--- src/rtl/zint_pkg.sv ---
// zint_pkg: register indices, reset defaults and INTMASK bit positions shared by zint_sched and zint
package zint_pkg;
  localparam logic [7:0] A_HSINT     = 8'h22;
  localparam logic [7:0] A_VSINTL    = 8'h23;
  localparam logic [7:0] A_VSINTH    = 8'h24;
  localparam logic [7:0] A_LINSTEP   = 8'h25;
  localparam logic [7:0] A_INTMASK   = 8'h2A;
  localparam logic [7:0] HSINT_DEF   = 8'h01;
  localparam logic [7:0] INTMASK_DEF = 8'h01;
  localparam int IM_FRM = 0;
  localparam int IM_LIN = 1;
  localparam int IM_DMA = 2;
  localparam int IM_WTP = 3;
endpackage

--- src/rtl/zint_linctr.sv ---
// zint_linctr: line-step down-counter; fires every linstep+1 lines and restarts at frame start
module zint_linctr (
  input  logic       clk,
  input  logic       res,
  input  logic       ce_i,
  input  logic       line_i,
  input  logic       frame_i,
  input  logic [7:0] linstep_i,
  output logic       fire_o
);
  logic [7:0] linctr_q, linctr_d;
  always_comb begin
    fire_o   = ce_i && line_i && (frame_i || linctr_q == 8'd0);
    linctr_d = fire_o ? linstep_i : (ce_i && line_i) ? linctr_q - 8'd1 : linctr_q;
  end
  always_ff @(posedge clk)
    if (res) linctr_q <= 8'd0;
    else     linctr_q <= linctr_d;
endmodule

--- src/rtl/zint_sched.sv ---
// zint_sched: programmable INT registers and raster/DMA/wait-port event detection producing
// one-clock int_start_* strobes and the intmask byte for zint
module zint_sched #(
  parameter int         HW        = 9,
  parameter int         VW        = 9,
  parameter logic [7:0] A_HSINT   = zint_pkg::A_HSINT,
  parameter logic [7:0] A_VSINTL  = zint_pkg::A_VSINTL,
  parameter logic [7:0] A_VSINTH  = zint_pkg::A_VSINTH,
  parameter logic [7:0] A_LINSTEP = zint_pkg::A_LINSTEP,
  parameter logic [7:0] A_INTMASK = zint_pkg::A_INTMASK
) (
  input  logic          clk,
  input  logic          res,
  input  logic          ce,
  input  logic [HW-1:0] hcnt,
  input  logic [VW-1:0] vcnt,
  input  logic          reg_wr,
  input  logic [7:0]    reg_addr,
  input  logic [7:0]    reg_data,
  input  logic          dma_act,
  input  logic          wtp_acc,
  output logic          int_start_frm,
  output logic          int_start_lin,
  output logic          int_start_dma,
  output logic          int_start_wtp,
  output logic [7:0]    intmask
);
  import zint_pkg::*;
  logic [7:0] hsint_q, linstep_q;
  logic [8:0] vsint_q, vsint_pend_q;
  logic [3:0] intmask_q;
  logic       dma_act_q;
  logic       line_start, frame_start, frm_match, lin_fire;
  assign line_start  = hcnt == '0;
  assign frame_start = ce && line_start && vcnt == '0;
  assign frm_match   = ce && vcnt == VW'(vsint_q) && hcnt == HW'({hsint_q, 1'b0});
  assign intmask     = {4'b0, intmask_q};
  zint_linctr u_linctr (
    .clk       (clk),
    .res       (res),
    .ce_i      (ce),
    .line_i    (line_start),
    .frame_i   (frame_start),
    .linstep_i (linstep_q),
    .fire_o    (lin_fire)
  );
  // VSINT writes land in the pending copy so a mid-frame change never takes effect in the current frame
  always_ff @(posedge clk)
    if (res) begin
      hsint_q       <= HSINT_DEF;
      vsint_q       <= 9'h000;
      vsint_pend_q  <= 9'h000;
      linstep_q     <= 8'h00;
      intmask_q     <= INTMASK_DEF[3:0];
      dma_act_q     <= 1'b0;
      int_start_frm <= 1'b0;
      int_start_lin <= 1'b0;
      int_start_dma <= 1'b0;
      int_start_wtp <= 1'b0;
    end else begin
      if (reg_wr && reg_addr == A_HSINT)   hsint_q           <= reg_data;
      if (reg_wr && reg_addr == A_VSINTL)  vsint_pend_q[7:0] <= reg_data;
      if (reg_wr && reg_addr == A_VSINTH)  vsint_pend_q[8]   <= reg_data[0];
      if (reg_wr && reg_addr == A_LINSTEP) linstep_q         <= reg_data;
      if (reg_wr && reg_addr == A_INTMASK) intmask_q         <= reg_data[3:0];
      if (frame_start) vsint_q <= vsint_pend_q;
      dma_act_q     <= dma_act;
      int_start_frm <= frm_match;
      int_start_lin <= lin_fire;
      int_start_dma <= dma_act_q && !dma_act;
      int_start_wtp <= wtp_acc;
    end
endmodule

--- config.mk ---
export PLATFORM = asap7
export DESIGN_NAME = zint_sched
export DESIGN_NICKNAME = d
export VERILOG_FILES = /design/src/rtl/zint_pkg.sv /design/src/rtl/zint_linctr.sv /design/src/rtl/zint_sched.sv
export SDC_FILE = /design/constraint.sdc
export NUM_CORES = 1
export LEC_CHECK = 0
export BUFFER_PORTS_ARGS = -buffer_cell BUFx4_ASAP7_75t_R
export CAP_MARGIN = 40
export CELL_PAD_IN_SITES_DETAIL_PLACEMENT = 0
export CELL_PAD_IN_SITES_GLOBAL_PLACEMENT = 2
export CORE_MARGIN = 1.5
export CORE_UTILIZATION = 33
export CORNER = TC
export DETAILED_ROUTE_END_ITERATION = 10
export PLACE_DENSITY = 0.87
export SYNTH_ARGS = -nofsm -noshare
export SYNTH_HDL_FRONTEND = slang
export SYNTH_SLANG_ARGS = --single-unit
export TNS_END_PERCENT = 5
--- constraint.sdc ---
# times in ps, capacitances in fF
create_clock -name clk -period 280 [get_ports clk]
set_clock_uncertainty 5 [all_clocks]
set_input_delay 42 -clock clk [delete_from_list [all_inputs] [get_ports clk]]
set_output_delay 42 -clock clk [all_outputs]
set_load 5 [all_outputs]
* Word-level counts from Yosys, hierarchy flattened
Index checks and enable logic that the tools add are counted.
** Cells by class
- Add/subtract/negate cells :: 1
- Muxes and demuxes :: 2
- Eq/ne operators :: 7
- Reduce and logical (&&, ||, !) cells :: 17
** Operators by type and width (count)
- 8-bit by 6-bit == test with 1-bit output (second input constant) :: 5
- 9-bit == test :: 2
- 9-bit zero test :: 2
- 8-bit 2-to-1 mux :: 2
- 1-bit logical AND :: 11
- 8-bit zero test :: 1
- 8-bit by 1-bit subtractor with 8-bit output (second input constant) :: 1
- 2-bit nonzero test :: 1
- 1-bit zero test :: 1
- 1-bit logical OR :: 1
** Word-level totals
- Register bits after elaboration :: 51
- Output and inout bits :: 12
- Word-level logic and storage cells :: 39

* Logic depth before layout (Yosys ltp)
- Depth in word-level cells :: 6
- Gate-level depth with buffers :: 7
- Mapped depth without buffers :: 5

* Hierarchy
From an unflattened synthesis, not the netlist that was laid out.
** Second synthesis, totals
- Cells, all modules :: 324
- Area total of the unflattened synthesis :: 39.847 µm²
** Modules (own cells, without submodules)
- zint_sched :: area each 31.347 µm², instances 1, cells an instance 250, sequential area each 12.539 µm²
- zint_linctr :: area each 8.500 µm², instances 1, cells an instance 74, sequential area each 2.333 µm²

* Worst setup path before layout
No wires, ideal clock.
- Path kind :: register -> register
- Start :: register u_linctr.linctr_q[0]
- End :: register u_linctr.linctr_q[0]
- Data required time :: 255.1 ps
- Arrival :: 256.0 ps
- Period minus slack after synthesis :: 280.9 ps
- Setup time :: 19.9 ps
- Stages on the path, launching flop included :: 6
- Slack :: -0.9 ps
- Path through :: DFFHQNx1 AND5x1 AND3x1 AO21x1 AND3x1 OA31x2
** Between the ends
- Longest elaborated chain between the ends :: 4
- Elaborated cells on any way between the ends :: 7
** Ends and longest elaborated chain
- start, declared :: RTL line zint_linctr.sv:11 : logic [7:0] linctr_q, linctr_d;
- start signal, assigned :: RTL line zint_linctr.sv:18 : else linctr_q <= linctr_d;
- parallel branches: the longest is 4 deep, another holds 8-bit by 1-bit subtractor with 8-bit output
Parallel ways; which one is timed is not known. The select of a mux whose other input is x is not followed.
A chain may end at the register's enable or synchronous reset.

* Worst setup path in the final report
- Start :: register u_linctr.linctr_q[4]
- End :: register u_linctr.linctr_q[7]
Same word-level chain as after synthesis.

==> metrics.txt <==
# TYPE chip_impl_metric gauge
chip_impl_info{name="worst_setup_sp_type",value="flip-flop"} 1
chip_impl_metric{name="cts_buffers",unit=""} 5
chip_impl_metric{name="worst_ep_arrival_time",unit="ps"} 308
chip_impl_info{name="ctsRootBufferMaster",value="BUFx2_ASAP7_75t_R"} 1
chip_impl_metric{name="num_io_pins",unit=""} 52
chip_impl_info{name="outcome",value="complete, no violations"} 1
chip_impl_metric{name="ff2ff_setup_slack",unit="ps"} 16
chip_impl_metric{name="clock_sinks",unit=""} 51
chip_impl_metric{name="leakagePower",unit="nW"} 46.07
chip_impl_metric{name="setup_viol_count_final",unit=""} 0
chip_impl_metric{name="residual_overflow_from_global_routing",unit=""} 0
chip_impl_metric{name="synthDistinctLibCells",unit=""} 34
chip_impl_metric{name="max_freq",unit="MHz"} 3783
chip_impl_metric{name="drt_drc_violations_left",unit=""} 0
chip_impl_metric{name="htree_levels",unit=""} 2
chip_impl_metric{name="vias",unit=""} 2669
chip_impl_info{name="post-synth-top-count-cell",value="DFFHQNx1_ASAP7_75t_R"} 1
chip_impl_metric{name="yosysWarnings",unit=""} 1
chip_impl_metric{name="seq_area_frac_synth",unit=""} 0.4098
chip_impl_metric{name="antenna_viol_nets_final",unit=""} 0
chip_impl_metric{name="cts_setup_buffers",unit=""} 0
chip_impl_info{name="critical_path.cell_chain",value="AND5x1, AND3x1, AO21x2, BUFx3, NAND2x1, AOI211x1"} 1
chip_impl_metric{name="clkTransAtPathRegs",unit="ps"} 52
chip_impl_metric{name="timing.critical_path.fanout_max",unit=""} 5
chip_impl_info{name="min_path_type",value="input port to flip-flop"} 1
chip_impl_metric{name="worstPathRequired",unit="ps"} 323
chip_impl_metric{name="core",unit="um2"} 106.9
chip_impl_metric{name="power.density_cell_area",unit="mW/mm2"} 9143
chip_impl_info{name="netlist.top_cell.by_area",value="DFFHQNx1_ASAP7_75t_R"} 1
chip_impl_metric{name="synthCells",unit=""} 278
chip_impl_info{name="grt_setup_unrepaired",value="false"} 1
chip_impl_metric{name="via_count_of_the_first_global_routing_pass",unit=""} 2455
chip_impl_metric{name="grt_pass1_wl",unit="um"} 1183
chip_impl_metric{name="syn2layout_area_growth",unit="%"} 26.48
chip_impl_metric{name="timing_worst_slew_pin_value",unit="ps"} 75.78
chip_impl_metric{name="postRouteWirelength",unit="um"} 743
chip_impl_metric{name="fill_cells",unit=""} 521
chip_impl_info{name="crit_slowest_cell",value="DFFHQNx1_ASAP7_75t_R"} 1
chip_impl_metric{name="std_cell_rows",unit=""} 38
chip_impl_info{name="synth_ff_type",value="DFFHQNx1_ASAP7_75t_R"} 1
chip_impl_metric{name="num-nets-final",unit=""} 385
chip_impl_metric{name="syn_area",unit="um2"} 36.29
chip_impl_metric{name="post_cts.resized_instances",unit=""} 0
chip_impl_info{name="synth.cells.most_frequent",value="DFFHQNx1_ASAP7_75t_R (51), NAND2x1_ASAP7_75t_R (41), OA211x2_ASAP7_75t_R (37), INVx1_ASAP7_75t_R (33)"} 1
chip_impl_metric{name="synth_top_cell_area_share",unit=""} 0.4098
chip_impl_metric{name="report.final.slew_viol_count",unit=""} 0
chip_impl_metric{name="io_buffers",unit=""} 47
chip_impl_metric{name="critical-path-max-stage-delay",unit="ps"} 65
chip_impl_metric{name="clk_path_buf_depth",unit=""} 2
chip_impl_metric{name="m4_length",unit="um"} 53
chip_impl_metric{name="design_power_total",unit="W"} 0.0004196
chip_impl_metric{name="final-hold-violation-count",unit=""} 0
chip_impl_metric{name="detail_route.wl_per_cell",unit="um"} 1.761
chip_impl_metric{name="grt_max_degree",unit=""} 20
chip_impl_metric{name="synthArstFlopShare",unit=""} 0
chip_impl_metric{name="die_height",unit="um"} 13.49
chip_impl_metric{name="sum_of_routed_wire_segments_on_m2",unit="um"} 340
chip_impl_metric{name="postSynthAreaPerCell",unit="um2"} 0.1305
chip_impl_metric{name="die-area",unit="um2"} 181.9
chip_impl_metric{name="final.period_utilization",unit=""} 0.9440
chip_impl_metric{name="shortest_clock_period_the_worst_path_allows_after_layout",unit="ps"} 264.3
chip_impl_metric{name="vias_per_cell",unit=""} 6.325
chip_impl_metric{name="wl_m3",unit="um"} 324
chip_impl_metric{name="initial_core_util",unit=""} 0.3394
chip_impl_metric{name="drt_iter0_drc",unit=""} 66
chip_impl_metric{name="ir_worst_vdd",unit="mV"} 4.327
chip_impl_metric{name="grt_usage",unit=""} 0.04974
chip_impl_info{name="setup.worst_path.end_class",value="flip-flop"} 1
chip_impl_info{name="timing_worst_setup_path_type",value="flip-flop to flip-flop"} 1
chip_impl_metric{name="finalWeightedCongestion",unit=""} 0.5383
chip_impl_info{name="cts_tree",value="built"} 1
chip_impl_metric{name="insertion_delay",unit="ps"} 60
chip_impl_metric{name="max-cap-violations",unit=""} 0
chip_impl_metric{name="final.setup.tns",unit="ps"} 0
chip_impl_metric{name="insertedDiodeCount",unit=""} 0
chip_impl_info{name="synth_top_cells_by_area",value="DFFHQNx1_ASAP7_75t_R (41%), OA211x2_ASAP7_75t_R (12%), NAND2x1_ASAP7_75t_R (9.9%)"} 1
chip_impl_metric{name="relSlewSlack",unit=""} 0.7632
chip_impl_metric{name="dp_hpwl",unit="um"} 586.9
chip_impl_metric{name="router_iterations_before_antenna_repair",unit=""} 3
chip_impl_metric{name="layout-drive-gt1-share",unit=""} 0.4220
chip_impl_metric{name="die-width",unit="um"} 13.49
chip_impl_metric{name="ys_ff_latch",unit=""} 51
## cell type report
type / count / area [um2] / area share
Clock buffer: 7 / 1.239 / 0.02700
Clock inverter: 1 / 0.1166 / 0.002541
Inverter: 33 / 1.443 / 0.03145
Multi-Input combinational cell: 175 / 18.40 / 0.4009
Sequential cell: 51 / 14.87 / 0.3240
Tap cell: 76 / 2.216 / 0.04828
Tie cell: 4 / 0.1750 / 0.003812
Timing Repair Buffer: 75 / 7.436 / 0.1620
## metal layers
metal  share of wire  GRT usage
M6                 0          0
M4             0.071    0.01487
M2              0.46     0.1234
M3              0.44    0.09029
M5             0.034    0.01482
M7                 0          0
## through the flow
stage | hold WS (ps) | setup slack (ps) | cell area, um2 | cells | utilization
2_1_floorplan | 43.05 | 6.281 | 36.44 | 281 | -
3_3_place_gp | 50.31 | 1.404 | 44.32 | 411 | 0.4145
3_5_place_dp | 49.86 | -1.152 | 44.32 | 411 | 0.4145
4_1_cts | 9.795 | 17.81 | 45.90 | 422 | 0.4292
5_1_grt | 5.954 | 8.141 | 45.90 | 422 | 0.4292
6_report | 9.009 | 15.69 | 45.90 | 422 | 0.4292
## cell families after synthesis
logic type | count (synthesis) | synth area share
and+or+nand+nor | 101 | 0.2603
AOI/OAI and AO/OA | 67 | 0.2153
DFF | 51 | 0.4098
buffers and inverters | 51 | 0.08236
xor gates and xnor gates | 7 | 0.03094
other | 1 | 0.001205
## placed cells by master, fill, tap and decap left out, drive strengths merged
cell type  count
OR5            4
AND5           1
AO22           2
TIELO          4
NAND3          1
DFFHQN        51
AO221          1
OR4           12
NAND2         41
INV           34
OA31           1
OA22           1
OA21           3
AND3           6
AOI22          1
OA211         37
OR2            8
OR3            8
BUF           82
AND4           3
AND2           3
AO21          12
AOI211         1
OAI22          4
NOR2          13
XNOR2          7
AOI21          4
NOR3           1
## report_power, final
group / internal [W] / switching (W) / total [W]
clock network: 0.0000917 / 0.0000754 / 0.000167
logic: 0.0000215 / 0.0000166 / 0.0000381
registers: 0.000214 / 0.000000398 / 0.000215
total: 0.000327 / 0.0000923 / 0.000420
## final timing paths
kind / start / end / cells after the start
worst max-delay path: u_linctr.linctr_q[4] / u_linctr.linctr_q[7] / 6
worst min-delay path: dma_act / int_start_dma / 4
worst max register to register: u_linctr.linctr_q[4] / u_linctr.linctr_q[7] / 6
worst min register to register: dma_act_q / int_start_dma / 2
## registers in the layout, summed over array words and instances (netlist names)
name and flops:
vsint_q 9, int_start_lin 1, intmask_q 4, u_linctr.linctr_q 8, int_start_dma 1, linstep_q 8, hsint_q 8, dma_act_q 1
vsint_pend_q 9, int_start_frm 1, int_start_wtp 1
## critical path, delay by kind of cell, from the launching register on
| kind | cells | cell delay (ps) |
|---|---|---|
| and+or+nand+nor | 3 | 110 |
| DFF | 1 | 65 |
| AOI/OAI and AO/OA | 2 | 47 |
| buffers and inverters | 1 | 24 |
## timing repair
item	4_1_cts	5_1_grt
endpoints found under the setup margin	0	0
hold endpoints to repair	6	0
hold buffers	3	0
Note: power is estimated with default switching activity, not from simulation.
